**src/rtl/if_stage_fetch_if.sv**
```systemverilog
// Instruction-memory fetch channel: request (valid/ready + address) and response (valid + data).
// Latency: none, this is wiring only; the response arrives one or more cycles after acceptance.
// Backpressure: the requester holds valid/address until ready; responses cannot be stalled.
interface if_stage_fetch_if;
  logic        imem_req_valid;
  logic        imem_req_ready;
  logic [31:0] imem_addr;
  logic        imem_rsp_valid;
  logic [31:0] imem_rsp_data;

  // Fetch stage side
  modport master (
    output imem_req_valid,
    output imem_addr,
    input  imem_req_ready,
    input  imem_rsp_valid,
    input  imem_rsp_data
  );

  // Instruction memory side
  modport slave (
    input  imem_req_valid,
    input  imem_addr,
    output imem_req_ready,
    output imem_rsp_valid,
    output imem_rsp_data
  );
endinterface

```
**src/rtl/if_stage_fetch.sv**
```systemverilog
// RV32I fetch stage + IF/ID register; owns the PC, one outstanding imem request at a time.
// Latency: an instruction lands in IF/ID on the edge its response is consumed (>=2 cycles per fetch).
// Backpressure: pc_write/if_id_write stalls park the response in a buffer; flush always wins.
// Optional: IF_STAGE_MISALIGN_TRAP_EN adds misalign_err and halts fetch after a misaligned redirect.
module if_stage_fetch #(
  parameter logic [31:0] RESET_PC  = 32'h0000_0000,
  parameter logic [31:0] NOP_INSTR = 32'h0000_0013
) (
  input  logic                   clk,
  input  logic                   rst,
  input  logic                   pc_write,
  input  logic                   if_id_write,
  input  logic                   flush,
  input  logic [31:0]            branch_target,
  if_stage_fetch_if.master       imem,
  output logic [31:0]            if_id_pc,
  output logic [31:0]            if_id_instr,
  output logic                   if_id_valid,
  output logic [31:0]            pc_out
`ifdef IF_STAGE_MISALIGN_TRAP_EN
  ,
  output logic                   misalign_err
`endif
);

  // S_HALT is only reachable when the misalignment trap is built in.
  typedef enum logic [2:0] {
    S_REQ  = 3'd0,
    S_WAIT = 3'd1,
    S_HOLD = 3'd2,
    S_DROP = 3'd3,
    S_HALT = 3'd4
  } state_t;

  state_t      state, state_nxt;
  logic [31:0] pc, pc_nxt;
  logic [31:0] buf_q, buf_nxt;
  logic [31:0] if_id_pc_nxt, if_id_instr_nxt;
  logic        if_id_valid_nxt;
  logic        err_q, err_nxt;

  logic        req_hs;
  logic        advance;
  logic        deliver;
  logic [31:0] deliver_dat;
  logic [31:0] flush_pc;
  logic        bad_target;

  // Request is only presented in REQ and is masked while reset is held.
  assign imem.imem_req_valid = (state == S_REQ) && !rst;
  assign imem.imem_addr      = pc;
  assign pc_out              = pc;

  assign req_hs   = imem.imem_req_valid && imem.imem_req_ready;
  assign advance  = pc_write && if_id_write;
  // Redirect addresses are always word aligned; the low bits only matter to the trap.
  assign flush_pc = {branch_target[31:2], 2'b00};

`ifdef IF_STAGE_MISALIGN_TRAP_EN
  assign bad_target   = (branch_target[1:0] != 2'b00);
  assign misalign_err = err_q;
`else
  logic unused_target_lsbs;
  assign bad_target         = 1'b0;
  assign unused_target_lsbs = ^{branch_target[1:0], err_q};
`endif

  // Next-state, PC, buffer and IF/ID selection; flush overrides everything below it.
  always_comb begin
    state_nxt       = state;
    pc_nxt          = pc;
    buf_nxt         = buf_q;
    if_id_pc_nxt    = if_id_pc;
    if_id_instr_nxt = if_id_instr;
    if_id_valid_nxt = if_id_valid;
    err_nxt         = err_q;
    deliver         = 1'b0;
    deliver_dat     = NOP_INSTR;

    case (state)
      S_REQ: begin
        if (req_hs) state_nxt = S_WAIT;
      end
      S_WAIT: begin
        if (imem.imem_rsp_valid) begin
          if (advance) begin
            deliver     = 1'b1;
            deliver_dat = imem.imem_rsp_data;
            state_nxt   = S_REQ;
          end else begin
            buf_nxt   = imem.imem_rsp_data;
            state_nxt = S_HOLD;
          end
        end
      end
      S_HOLD: begin
        if (advance) begin
          deliver     = 1'b1;
          deliver_dat = buf_q;
          state_nxt   = S_REQ;
        end
      end
      S_DROP: begin
        // The response to the flushed request is swallowed here.
        if (imem.imem_rsp_valid) state_nxt = S_REQ;
      end
      S_HALT: begin
        state_nxt = S_HALT;
      end
      default: begin
        state_nxt = S_REQ;
      end
    endcase

    if (deliver) begin
      if_id_pc_nxt    = pc;
      if_id_instr_nxt = deliver_dat;
      if_id_valid_nxt = 1'b1;
      pc_nxt          = pc + 32'd4;
    end else if (if_id_write && (state != S_HALT)) begin
      if_id_pc_nxt    = pc;
      if_id_instr_nxt = NOP_INSTR;
      if_id_valid_nxt = 1'b0;
    end

    if (flush && (state != S_HALT)) begin
      pc_nxt          = flush_pc;
      buf_nxt         = 32'd0;
      if_id_pc_nxt    = 32'd0;
      if_id_instr_nxt = NOP_INSTR;
      if_id_valid_nxt = 1'b0;
      case (state)
        S_REQ:   state_nxt = req_hs ? S_DROP : S_REQ;
        S_WAIT:  state_nxt = imem.imem_rsp_valid ? S_REQ : S_DROP;
        S_HOLD:  state_nxt = S_REQ;
        default: state_nxt = state_nxt;
      endcase
      if (bad_target) begin
        state_nxt = S_HALT;
        err_nxt   = 1'b1;
      end
    end
  end

  // State, PC, response buffer and IF/ID pipeline register.
  always_ff @(posedge clk) begin
    if (rst) begin
      state       <= S_REQ;
      pc          <= RESET_PC;
      buf_q       <= 32'd0;
      if_id_pc    <= 32'd0;
      if_id_instr <= NOP_INSTR;
      if_id_valid <= 1'b0;
      err_q       <= 1'b0;
    end else begin
      state       <= state_nxt;
      pc          <= pc_nxt;
      buf_q       <= buf_nxt;
      if_id_pc    <= if_id_pc_nxt;
      if_id_instr <= if_id_instr_nxt;
      if_id_valid <= if_id_valid_nxt;
      err_q       <= err_nxt;
    end
  end

endmodule

```
**src/flat_wrapper.sv**
```systemverilog
// flat-port wrapper written by rule: the top's interface ports become plain ports
module if_stage_fetch_flat 
#(
  parameter logic [31:0] RESET_PC  = 32'h0000_0000,
  parameter logic [31:0] NOP_INSTR = 32'h0000_0013
)
  (clk, rst, pc_write, if_id_write, flush, branch_target, if_id_pc, if_id_instr, if_id_valid, pc_out, imem_imem_req_valid, imem_imem_addr, imem_imem_req_ready, imem_imem_rsp_valid, imem_imem_rsp_data);
  if_stage_fetch_if imem_i ();
  input  logic clk;
  input  logic rst;
  input  logic pc_write;
  input  logic if_id_write;
  input  logic flush;
  input  logic [31:0] branch_target;
  output logic [31:0] if_id_pc;
  output logic [31:0] if_id_instr;
  output logic if_id_valid;
  output logic [31:0] pc_out;
  output wire logic [$bits(imem_i.imem_req_valid)-1:0] imem_imem_req_valid;
  output wire logic [$bits(imem_i.imem_addr)-1:0] imem_imem_addr;
  input wire logic [$bits(imem_i.imem_req_ready)-1:0] imem_imem_req_ready;
  input wire logic [$bits(imem_i.imem_rsp_valid)-1:0] imem_imem_rsp_valid;
  input wire logic [$bits(imem_i.imem_rsp_data)-1:0] imem_imem_rsp_data;
  assign imem_imem_req_valid = imem_i.imem_req_valid;
  assign imem_imem_addr = imem_i.imem_addr;
  assign imem_i.imem_req_ready = imem_imem_req_ready;
  assign imem_i.imem_rsp_valid = imem_imem_rsp_valid;
  assign imem_i.imem_rsp_data = imem_imem_rsp_data;
  if_stage_fetch #(.RESET_PC(RESET_PC), .NOP_INSTR(NOP_INSTR)) u_core (.clk(clk), .rst(rst), .pc_write(pc_write), .if_id_write(if_id_write), .flush(flush), .branch_target(branch_target), .imem(imem_i), .if_id_pc(if_id_pc), .if_id_instr(if_id_instr), .if_id_valid(if_id_valid), .pc_out(pc_out));
endmodule
```
**config.mk**
```make
export PLATFORM = asap7
export DESIGN_NAME = if_stage_fetch_flat
export DESIGN_NICKNAME = d
export VERILOG_FILES = /design/src/rtl/if_stage_fetch_if.sv /design/src/rtl/if_stage_fetch.sv /design/src/flat_wrapper.sv
export SDC_FILE = /design/constraint.sdc
export NUM_CORES = 1
export LEC_CHECK = 0
export ABC_CLOCK_PERIOD_IN_PS = 670
export BUFFER_PORTS_ARGS = -buffer_cell BUFx2_ASAP7_75t_R
export CORE_UTILIZATION = 56
export CORNER = WC
export CTS_BUF_LIST = BUFx2_ASAP7_75t_R
export CTS_CLUSTER_DIAMETER = 20
export DETAILED_ROUTE_END_ITERATION = 7
export GPL_TIMING_DRIVEN = 0
export PLACE_DENSITY = 0.84
export RECOVER_POWER = 25
export SETUP_SLACK_MARGIN = 15.0
export SYNTH_ARGS = -nofsm -noshare
export SYNTH_HDL_FRONTEND = slang
export SYNTH_SLANG_ARGS = --single-unit
export TNS_END_PERCENT = 5
```
**constraint.sdc**
```tcl
# times in ps, capacitances in fF
create_clock -name clk -period 670 [get_ports clk]
set_input_delay 100.5 -clock clk [delete_from_list [all_inputs] [get_ports clk]]
set_output_delay 100.5 -clock clk [all_outputs]
set_load 1 [all_outputs]
```
# After elaboration in Yosys (flattened, before gate mapping)

Index checks and enable logic that the tools add are counted.

Logic and storage cells: 50
Bits in read-only memories: 0
Memories: 0
Bits in writable memories: 0
Bits in latches: 0
Bits in registers: 132

$lt $le $gt $ge: 0
Multipliers: 0
Add/sub/neg operators: 1
Div/mod/pow operators: 0
Bitwise logic cells: 1
Shift operators: 0
Reduce and logical (&&, ||, !) cells: 11
Multiplexer cells: 25
Equal/unequal tests: 5

Operators by type and width:

| cell                    | number |
|---|---|
| $mux W32                | 9 |
| $pmux W32 S2            | 1 |
| $add A32 B3 Y32 const B | 1 |
| $mux W3                 | 5 |
| $pmux W3 S5             | 1 |
| $pmux W3 S3             | 1 |
| $eq A3 B2 Y1 const B    | 2 |
| $mux W2                 | 3 |
| $logic_and A1 B1 Y1     | 5 |
| $mux W1                 | 4 |
| $reduce_bool A2 Y1      | 2 |
| $eq A3 B1 Y1 const B    | 1 |
| $eq A3 B3 Y1 const B    | 1 |
| $logic_not A3 Y1        | 1 |
| $ne A3 B3 Y1 const B    | 1 |
| $reduce_and A3 Y1       | 1 |
| $pmux W1 S2             | 1 |
| $reduce_or A2 Y1        | 1 |
| $logic_not A1 Y1        | 1 |
| $not A1 Y1              | 1 |

# Depth between registers and ports, before layout

Gate-level depths: netlist of run 1.

Word-level depth: 7
Gate-level depth with buffers: 8

# Least setup slack after synthesis of run 1

Ideal clock, no wire load.

Path type: register -> register
Start: reg u_core.pc[5] (netlist: u_core.imem.imem_addr[5])
End: reg u_core.pc[18] (netlist: u_core.imem.imem_addr[18])
Slack: 162.7 ps
Library setup time: 8.2 ps
Arrival time: 499.1 ps
Clock period less this slack: 507.3 ps
Path buffers: 2
Cell stages (with the launch flop): 9
Cell sequence: DFFHQNx1 > OR4x1 > OR5x1 > BUFx3 > OR2x2 > OR4x1 > XNOR2x1 > OA211x2 > BUFx3

Word-level cells in the longest chain between the ends: 3

RTL lines:

| what                   | RTL line              | RTL |
|---|---|---|
| from (decl)            | if_stage_fetch.sv:36  | `logic [31:0] pc, pc_nxt;` |
| from (signal assigned) | if_stage_fetch.sv:157 | `pc <= pc_nxt;` |
| $add A32 B3 Y32        | if_stage_fetch.sv:119 | `pc_nxt = pc + 32'd4;` |
| $mux W32               | if_stage_fetch.sv:115 | `if (deliver) begin` |
| $mux W32               | if_stage_fetch.sv:126 | `if (flush && (state != S_HALT)) begin` |

No other way between the ends. The select of a mux whose other input is x is not followed.
A chain may end at the register's enable or synchronous reset.

# Worst setup path after layout of run 1

Ends and elaborated chain as after synthesis.

==> results of run 1 <==
## per-stage QoR
step	std cells	worst slack (ps)
2_1_floorplan	840	163
3_3_place_gp	1126	137
3_5_place_dp	1126	137
4_1_cts	1163	126
5_1_grt	1166	109
6_report	1166	120
## registers in the layout, indices dropped and copies added (netlist names)
name / cells
u_core.buf_q: 32
u_core.if_id_instr: 32
u_core.if_id_pc: 30
u_core.imem.imem_addr: 30
u_core.state: 3
u_core.if_id_valid: 1
## kinds of logic after synthesis
logic type                Yosys count  share of synthesized area (%)
AOI/OAI and AO/OA                 262                           29.4
buffers and inverters             298                           18.2
other                               1                         0.0446
DFF                               128                           38.0
and+or+nand+nor                   137                           12.8
xor gates and xnor gates            9                           1.49
## per-layer routing
layer / vias up / GRT usage, % / wire (um) / part of all wire (%)
M6: 0 / 0 / 0 / 0
M2: 4248 / 29.3 / 863 / 36
M3: 724 / 22.5 / 1030 / 43
M1: 3210 / - / - / -
M5: 2 / 5.50 / 140 / 5.8
M7: - / 0 / 0 / 0
M4: 140 / 4.96 / 368 / 15
## cell usage in the layout, fill, tap and decap left out, drive strengths merged, types with 4 or more instances in the layout
cell and count:
INV 148, NOR2 9, OA21 16, OAI21 7
OR4 17, AND2 42, BUF 380, AO32 40
AO21 84, OR2 7, AOI211 4, DFFHQN 128
NAND2 15, OR3 19, XNOR2 9, AOI21 5
OA211 71, TIELO 6, AND3 16, AO22 30
OR5 7
## cells in the mapped netlist
cell / n / area (um2)
AND2x2: 42 / 3.67
AND3x1: 16 / 1.40
AND4x1: 3 / 0.306
AND5x1: 1 / 0.117
AO21x1: 84 / 7.35
AO221x1: 1 / 0.146
AO222x2: 1 / 0.175
AO22x1: 30 / 3.94
AO31x2: 1 / 0.233
AO32x1: 40 / 4.67
AOI211x1: 4 / 0.700
AOI21x1: 5 / 0.583
AOI221x1: 1 / 0.204
BUFx2: 162 / 11.8
BUFx3: 2 / 0.175
DFFHQNx1: 128 / 37.3
INVx1: 134 / 5.86
NAND2x1: 15 / 1.31
NAND3x1: 1 / 0.160
NOR2x1: 9 / 0.787
OA211x2: 71 / 8.28
OA21x2: 16 / 1.63
OAI21x1: 7 / 0.816
OAI22x1: 1 / 0.146
OR2x2: 7 / 0.612
OR3x1: 19 / 1.66
OR4x1: 17 / 1.74
OR5x1: 7 / 0.816
TIELOx1: 1 / 0.0437
XNOR2x1: 1 / 0.175
XNOR2x2: 8 / 1.28
## worst max-delay path: stages (launching register included)
cell	delay (ps)
DFFHQNx1	116
OR4x1	79
OR5x1	77
BUFx3	43
OR2x2	46
OR4x1	70
XNOR2x1	36
OA211x2	50
BUFx3	29
## worst min path at each step
stage                              start                        end  depth (start not counted)
5_1_grt                branch_target[15]  u_core.imem.imem_addr[15]                          3
2_1_floorplan  u_core.imem.imem_addr[29]  u_core.imem.imem_addr[29]                          1
3_3_place_gp       u_core.if_id_instr[0]      u_core.if_id_instr[0]                          2
4_1_cts                branch_target[29]  u_core.imem.imem_addr[29]                          3
3_5_place_dp       u_core.if_id_instr[0]      u_core.if_id_instr[0]                          2
6_report                branch_target[8]   u_core.imem.imem_addr[8]                          3
## final cells by class
class                           instances  area [um2]  area share [%]
Clock inverter                         14        1.14           0.964
Inverter                              134        5.86            4.97
Sequential cell                       128        37.3            31.6
Tap cell                               96        2.80            2.37
Tie cell                                6       0.262           0.222
Timing Repair Buffer                  199        14.5            12.3
Multi-Input combinational cell        408        42.9            36.4
Clock buffer                           17        1.24            1.05
Buffer                                164        12.0            10.2
## power breakdown
group          internal, mW  total, mW  switching, mW
registers             0.184      0.189        0.00474
clock network        0.0282     0.0997         0.0714
logic                0.0346     0.0674         0.0315
## what timing repair did
item                      in CTS  in global routing
hold buffers                   6                  3
resized for setup              0                  0
hold endpoints to repair       4                  3
==> impl_metrics.csv, run 1 <==
group,metric,value,unit
status,outcome,"completed",
clocking,numCtsBuffers,17,
pwr,power_leakage,1630,nW
timing,rsz0062_at_grt,"false",
setup_path,crit_path_start,"u_core.imem.imem_addr[5]",
setup_path,r2r_cells,8,
pwr,ir_drop,988,uV
clocking,cts_setup_buffers,0,
synthesis,synth_cells,835,
floorplanning,die_h,15.2,um
clocking,clock_path_buffers,2,
floorplanning,die_w,15.2,um
setup_path,cp_data_arrival_time,676,ps
floorplanning,core_area,171,um2
setup_path,cp-end-kind,"flip-flop",
floorplanning,dieArea,232,um2
timing,drv_slew,0,
global_routing,grt_max_degree,17,
timing,holdWs,14.6,ps
route,ant_nets,0,
route,drt-total-wl,2400,um
layout,final_util,69.1,%
global_routing,grt_pass1_vias,7588,
timing,finClkSkew,10.4,ps
layout,final_area,118,um2
pwr,powerDensity,3020,mW/mm2
timing,worst_pin_slew,135,ps
placed_design,dp_hpwl,1790,um
global_routing,gr-usage-all-layers,12.6,%
synthesis,netlist_area,98.1,um2
floorplanning,start_util,57.5,%
clocking,clk_pin_slew,56,ps
global_routing,grt_first_pass_wirelength,3690,um
layout,fillCellCount,959,
setup_path,rr_startpoint,"u_core.imem.imem_addr[5]",
floorplanning,io-pin-count,201,
layout,antenna_cells,0,
route,avgRoutedWirePerCell,2.06,um
synthesis,ys_warn_count,1,
clocking,worstSkewPairLatency,128,ps
layout,fin_nets,1129,
route,drc_errors,0,
job,drv_cap,0,
route,viasPerCell,7.14,
timing,period_minus_slack,550,ps
route,first_iter_violations,214,
setup_path,cp-endpoint,"u_core.imem.imem_addr[18]",
floorplanning,rows,48,
timing,maxSlewHeadroom,57.8,%
clocking,clock-sinks,128,
layout,drive_gt1_share,50.5,%
setup_path,cp_data_required_time,796,ps
global_routing,grt.overflow.total,0,
timing,finalSetupViolCount,0,
min_path,hold_class,"in2reg",
setup_path,worstPathMaxFanout,10,
placed_design,gp_congestion,0.585,
placed_design,port_buffers,190,
setup_path,rrSetupSlack,120,ps
synthesis,synth.avg_cell_area,0.118,um2
placed_design,dpl_cell_area,115,um2
timing,hold_viol,0,
setup_path,cp-start-kind,"flip-flop",
layout,areaGrowthSynthToFinish,20.3,%
clocking,htreeDepth,4,
pwr,totalPowerFinal,0.356,mW
synthesis,ys_types,31,
synthesis,seq_area_frac_synth,38.0,%
clocking,cts_tree,"built",
clocking,clock-root-buffer,"BUFx2",
timing,min_period_over_period,82.0,%
route,vias,8324,
timing,max_freq,1.82,GHz
setup_path,r2r-end,"u_core.imem.imem_addr[18]",
setup_path,path_class,"reg2reg",
synthesis,synth_seq_cells,128,
route,first_pass_iters,4,
timing,tns,0,ps
No activity file was read; power rests on OpenSTA's default activity.
==> run 2, diff against run 1 <==
--- a/config.mk
+++ b/config.mk
@@ -5,7 +5,8 @@
 export SDC_FILE = /design/constraint.sdc
 export NUM_CORES = 1
 export LEC_CHECK = 0
-export ABC_CLOCK_PERIOD_IN_PS = 670
+export ABC_AREA = 1
+export ABC_CLOCK_PERIOD_IN_PS = 520
 export BUFFER_PORTS_ARGS = -buffer_cell BUFx2_ASAP7_75t_R
 export CORE_UTILIZATION = 56
 export CORNER = WC
@@ -13,7 +14,7 @@
 export CTS_CLUSTER_DIAMETER = 20
 export DETAILED_ROUTE_END_ITERATION = 7
 export GPL_TIMING_DRIVEN = 0
-export PLACE_DENSITY = 0.84
+export PLACE_DENSITY = 0.83
 export RECOVER_POWER = 25
 export SETUP_SLACK_MARGIN = 15.0
 export SYNTH_ARGS = -nofsm -noshare
==> constraint.sdc (replaced) <==
# times in ps, capacitances in fF
create_clock -name clk -period 520 [get_ports clk]
set_input_delay 78 -clock clk [delete_from_list [all_inputs] [get_ports clk]]
set_output_delay 78 -clock clk [all_outputs]
set_load 1 [all_outputs]
==> run 2 against run 1 <==
Net effect: hold slack worse by 4.3 ps; total power is 32% higher; first-iteration DRC count is 37% lower; flip-flop and latch count unchanged; non-clock buffer count grew 4; clock power increased by 29%; synthesized area rose by 9.1%; global-route usage is 0.33 points lower; register-to-register slack got worse by 82 ps; utilization up 2.3 points; design area up 13%.
==> impl_metrics.csv, run 2 <==
group,metric,value,unit
global_routing,use_m4,4.50,%
job,drv_cap,0,
placed_design,port_buffers,192,
global_routing,grt_max_degree,17,
route,first_iter_violations,135,
layout,antenna_cells,0,
synthesis,yosys.area.top_type,"DFFHQNx1",
synthesis,ys.flop_type,"DFFHQNx1",
route,viasPerCell,6.67,
pwr,p_int,0.319,mW
route,drt-total-wl,2550,um
floorplanning,die_h,15.8,um
setup_path,worstPathMaxFanout,10,
layout,mostFrequentLayoutCell,"BUFx2",
global_routing,grt_pass1_vias,8217,
route,ant_nets,0,
synthesis,synth_seq_cells,128,
timing,finClkSkew,12.7,ps
synthesis,synth_area_leaders,"DFFHQNx1 35%, OA21x2 12%, NAND2x1 12%",
clocking,worstSkewPairLatency,129,ps
layout,layout_common_cells,"368 x BUFx2, 143 x NAND2x1, 137 x INVx1, 128 x DFFHQNx1, 125 x OA21x2",
setup_path,path_common_cell,"AOI21x1",
global_routing,gr-usage-all-layers,12.3,%
pwr,switching_share,31.8,%
setup_path,path_class,"reg2reg",
clocking,clock_path_buffers,2,
clocking,clk_pin_slew,57,ps
pwr,ir_drop,1340,uV
setup_path,slowest_stage,"DFFHQNx1",
pwr,p_switching,0.150,mW
setup_path,rrSetupSlack,39,ps
layout,fillCellCount,1028,
pwr,powerDensity,3540,mW/mm2
layout,final_area,133,um2
synthesis,synth_cells,921,
timing,drv_slew,0,
setup_path,cp-end-kind,"flip-flop",
pwr,power_leakage,1720,nW
route,avgRoutedWirePerCell,1.91,um
global_routing,grt.overflow.total,0,
floorplanning,start_util,57.6,%
placed_design,gp_congestion,0.569,
setup_path,critPathTopFamily,"buffers and inverters",
layout,fin_nets,1294,
placed_design,dpl_cell_area,124,um2
pwr,p_clk_share,27.3,%
timing,hold_viol,0,
synthesis,seq_area_frac_synth,34.9,%
synthesis,ys_warn_count,1,
synthesis,netlist_area,107,um2
clocking,clock-root-buffer,"BUFx2",
synthesis,async_flop_share,0,%
setup_path,cp_data_arrival_time,582,ps
global_routing,use_m2,28.2,%
synthesis,ys_types,32,
global_routing,grt_busiest_layer,"M2",
synthesis,synthTopCellsByCount,"143 x NAND2x1, 136 x INVx1, 128 x DFFHQNx1",
pwr,p_seq_share,51.4,%
timing,worst_pin_slew,115,ps
timing,rsz0062_at_grt,"false",
setup_path,path_buf_inv,4,
setup_path,cp-start-kind,"flip-flop",
synthesis,synth.avg_cell_area,0.116,um2
synthesis,synth_top_area_share,34.9,%
placed_design,dp_hpwl,1920,um
floorplanning,core_area,186,um2
route,first_pass_iters,4,
layout,top_regs,"u_core.buf_q: 32 flops, u_core.if_id_instr: 32 flops",
timing,maxSlewHeadroom,64.1,%
setup_path,cp_data_required_time,621,ps
timing,min_period_over_period,92.5,%
floorplanning,io-pin-count,201,
floorplanning,die_w,15.8,um
global_routing,grt_first_pass_wirelength,3930,um
layout,drive_gt1_share,46.5,%
clocking,htreeDepth,4,
timing,finalSetupViolCount,0,
min_path,hold_class,"in2reg",
floorplanning,rows,50,
timing,tns,0,ps
clocking,clock-sinks,128,
pwr,totalPowerFinal,0.471,mW
clocking,cts_tree,"built",
synthesis,synth_most_common_cell,"NAND2x1",
timing,max_freq,2.08,GHz
route,drc_errors,0,
status,outcome,"completed",
route,vias,8903,
timing,period_minus_slack,481,ps
global_routing,grtUsagem3,23.0,%
setup_path,path_cells,"INVx1, OR3x2, NAND2x2, INVx2, AOI21x1, BUFx6f, BUFx12f, NAND2x1, AOI21x1",
setup_path,max_stage_delay,92,ps
floorplanning,dieArea,250,um2
pwr,power_frac_comb,21.3,%
clocking,numCtsBuffers,17,
layout,areaGrowthSynthToFinish,24.1,%
## run 2: cell types whose count changed in the layout (fill, tap and decap cells not counted), moves of 10 or more
| cell | previous run | this run |
|---|---|---|
| NAND2x1 | 15 | 143 |
| OA21x2 | 16 | 125 |
| AOI21x1 | 5 | 74 |
| OA211x2 | 71 | 3 |
| AO21x1 | 84 | 17 |
| NOR2x1 | 9 | 76 |
| AO22x1 | 30 | 3 |
| OR4x1 | 17 | 0 |
| OR3x1 | 19 | 3 |
| OAI21x1 | 7 | 20 |
| AO32x1 | 40 | 30 |
| BUFx2 | 378 | 368 |
## run 2: worst min-delay path, cell delays in order
cell     delay [ps]
BUFx2            24
NOR2x1           16
NOR2x1           16
NAND2x1          19
AOI21x1          14
## run 2: final cells by class
cell class,instances,area [um2],area share (%)
Clock buffer,17,1.24,0.933
Clock inverter,14,1.17,0.878
Tie cell,6,0.262,0.198
Tap cell,100,2.92,2.20
Multi-Input combinational cell,563,56.4,42.5
Sequential cell,128,37.3,28.1
Timing Repair Buffer,278,20.3,15.3
Inverter,140,6.18,4.65
Buffer,89,7.04,5.30
## run 2: repair_timing
item	4_1_cts	5_1_grt
setup buffers	0	2
gates resized for setup	0	1
endpoints found under the hold margin	40	27
endpoints found under the setup margin	0	35
hold buffers	57	27
## run 2: path summary, 6_finish.rpt
| kind | startpoint | endpoint | depth (start not counted) |
|---|---|---|---|
| max | u_core.state[1] | u_core.imem.imem_addr[26] | 9 |
| min | branch_target[21] | u_core.imem.imem_addr[21] | 5 |
| max reg2reg | u_core.state[1] | u_core.imem.imem_addr[26] | 9 |
| min reg2reg | u_core.imem.imem_addr[12] | u_core.imem.imem_addr[12] | 1 |
## run 2: metrics by stage
step	worst slack (ps)	utilization, %	hold WS, ps	std cells
after floorplan	93.7	-	88.3	926
after global placement	39.2	66.8	93.5	1218
after detailed placement	34.7	66.8	93.3	1218
after CTS	18.3	70.3	0.0733	1306
after global routing	17.9	71.5	0.141	1335
final	38.9	71.5	10.3	1335
## run 2: power groups by stage
stage,Sequential (mW),Combinational (mW),Clock [mW]
after floorplan,0.251,0.0635,0
after global placement,0.252,0.0902,0
after detailed placement,0.252,0.0910,0
after CTS,0.242,0.0970,0.130
after global routing,0.242,0.105,0.137
final,0.242,0.100,0.129
## run 2: cells by family after synthesis
family | count (synthesis) | synth area share (%)
buffers and inverters | 229 | 12.4
AOI/OAI and AO/OA | 279 | 28.5
and+or+nand+nor | 279 | 23.4
other | 1 | 0.0409
xor gates and xnor gates | 5 | 0.749
DFF | 128 | 34.9
## run 2: layer usage
metal	vias up	routed length, um
M1	3518	-
M2	4643	956
M3	607	1150
M4	133	317
M5	2	123
M6	0	0
M7	-	0
==> run 3, diff against run 2 <==
--- a/config.mk
+++ b/config.mk
@@ -13,11 +13,10 @@
 export CTS_BUF_LIST = BUFx2_ASAP7_75t_R
 export CTS_CLUSTER_DIAMETER = 20
 export DETAILED_ROUTE_END_ITERATION = 7
-export GPL_TIMING_DRIVEN = 0
 export PLACE_DENSITY = 0.83
 export RECOVER_POWER = 25
 export SETUP_SLACK_MARGIN = 15.0
 export SYNTH_ARGS = -nofsm -noshare
 export SYNTH_HDL_FRONTEND = slang
 export SYNTH_SLANG_ARGS = --single-unit
-export TNS_END_PERCENT = 5
+export TNS_END_PERCENT = 10
==> run 3 against run 2 <==
Net effect: design area is 3.3% lower; setup slack worse by 10 ps; combinational power shrank 7%; sequential share of layout area increased by 0.97 points; maximum frequency is 2.1% lower; critical endpoint is now u_core.buf_q[22]; largest power group unchanged.
==> impl_metrics.csv, run 3 (synthesis gave the netlist of run 2 again) <==
group,metric,value,unit
setup_path,path_class,"reg2reg",
layout,layout_common_cells,"313 x BUFx2, 143 x NAND2x1, 134 x INVx1, 128 x DFFHQNx1, 125 x OA21x2",
clocking,clock-sinks,128,
layout,top_regs,"u_core.buf_q: 32 flops, u_core.if_id_instr: 32 flops",
timing,period_minus_slack,491,ps
setup_path,r2r_cells,7,
clocking,htreeDepth,4,
pwr,totalPowerFinal,0.464,mW
timing,worst_slack,28.7,ps
setup_path,rrSetupSlack,29,ps
route,viasPerCell,6.66,
pwr,powerDensity,3620,mW/mm2
setup_path,cp-start-kind,"flip-flop",
route,avgRoutedWirePerCell,1.88,um
floorplanning,core_area,186,um2
min_path,hold_class,"in2reg",
timing,tns,0,ps
global_routing,grt_pass1_vias,7930,
layout,mostFrequentLayoutCell,"BUFx2",
setup_path,rr_startpoint,"u_core.state[0]",
job,drv_cap,0,
global_routing,grt_first_pass_wirelength,3760,um
timing,holdWs,12.7,ps
placed_design,dp_hpwl,1670,um
global_routing,grt_max_degree,46,
clocking,clock_path_buffers,2,
timing,rsz0062_at_grt,"true",
floorplanning,start_util,57.6,%
route,vias,8491,
timing,finClkSkew,12.5,ps
layout,areaGrowthSynthToFinish,20.0,%
route,ant_nets,0,
min_path,hold_start,"branch_target[28]",
clocking,cts_tree,"built",
route,drt-total-wl,2400,um
route,first_iter_violations,158,
placed_design,gp_congestion,0.550,
route,drc_errors,0,
timing,drv_slew,0,
status,outcome,"completed",
floorplanning,io-pin-count,201,
pwr,ir_drop,1260,uV
setup_path,r2r-end,"u_core.buf_q[22]",
timing,finalSetupViolCount,0,
timing,max_freq,2.04,GHz
clocking,worstSkewPairLatency,129,ps
layout,fin_nets,1232,
clocking,clk_pin_slew,60,ps
setup_path,cp_data_arrival_time,595,ps
layout,antenna_cells,0,
floorplanning,dieArea,250,um2
floorplanning,die_h,15.8,um
setup_path,cp_data_required_time,624,ps
global_routing,gr-usage-all-layers,11.6,%
min_path,whs_path_depth,5,
pwr,power_leakage,1620,nW
setup_path,worstPathMaxFanout,16,
clocking,cts_setup_buffers,0,
setup_path,cp-end-kind,"flip-flop",
layout,fillCellCount,991,
floorplanning,rows,50,
global_routing,grt.overflow.total,0,
clocking,numCtsBuffers,17,
floorplanning,die_w,15.8,um
timing,maxSlewHeadroom,21.5,%
min_path,hold_end,"u_core.imem.imem_addr[28]",
layout,drive_gt1_share,44.0,%
timing,min_period_over_period,94.5,%
clocking,clock-root-buffer,"BUFx2",
route,first_pass_iters,4,
timing,worst_pin_slew,251,ps
placed_design,post-place-ws,44.2,ps
placed_design,port_buffers,192,
timing,hold_viol,0,
==> run 3: worst max-delay path, stage by stage, from the launching register on <==
cell,delay [ps]
DFFHQNx1,105
INVx1,26
OR3x2,72
NAND2x2,38
AND2x2,79
BUFx3,69
OA21x2,41
OA21x2,32
==> run 3: area by class of cell <==
type	count	area (um2)	share of cell area [%]
tie	6	0.262	0.204
clock inverter	14	1.15	0.897
sequential	128	37.3	29.1
timing repair buffer	305	22.8	17.7
clock buffer	18	1.31	1.02
inverter	140	6.21	4.84
tap	100	2.92	2.27
multi-input combinational	563	56.4	43.9
==> run 3: what timing repair did <==
item,CTS,global route
hold endpoints to repair,51,28
hold buffers,65,28
resized for setup,0,5
endpoints found under the setup margin,0,33
==> run 3: layer usage <==
metal | GRT usage [%] | vias to the layer above | routed length (um)
M1 | - | 3395 | -
M2 | 27.0 | 4435 | 901
M3 | 21.7 | 551 | 1110
M4 | 4.28 | 110 | 290
M5 | 3.73 | 0 | 100
M6 | 0 | 0 | 0
M7 | 0 | - | 0
==> run 3: where the power goes <==
group,internal (mW),switching [mW]
combinational,0.0421,0.0496
sequential,0.236,0.00548
clock,0.0378,0.0917
total,0.316,0.147
==> run 3: how the worst max path moves through the flow <==
stage,startpoint,to,cells past startpoint
final,u_core.state[0],u_core.buf_q[22],7
after global routing,u_core.state[0],u_core.buf_q[22],7
after global placement,u_core.state[0],u_core.if_id_valid,8
after CTS,u_core.state[0],u_core.imem.imem_addr[30],9
after floorplan,u_core.state[0],u_core.if_id_instr[10],9
after detailed placement,u_core.state[0],u_core.imem.imem_addr[30],9
==> run 3: per-stage QoR <==
step / instances / util, % / instance area (um2)
after floorplan: 926 / - / 107
after global routing: 1274 / 69.1 / 128
after global placement: 1149 / 64.0 / 119
after CTS: 1246 / 67.9 / 126
after detailed placement: 1149 / 64.0 / 119
final: 1274 / 69.1 / 128
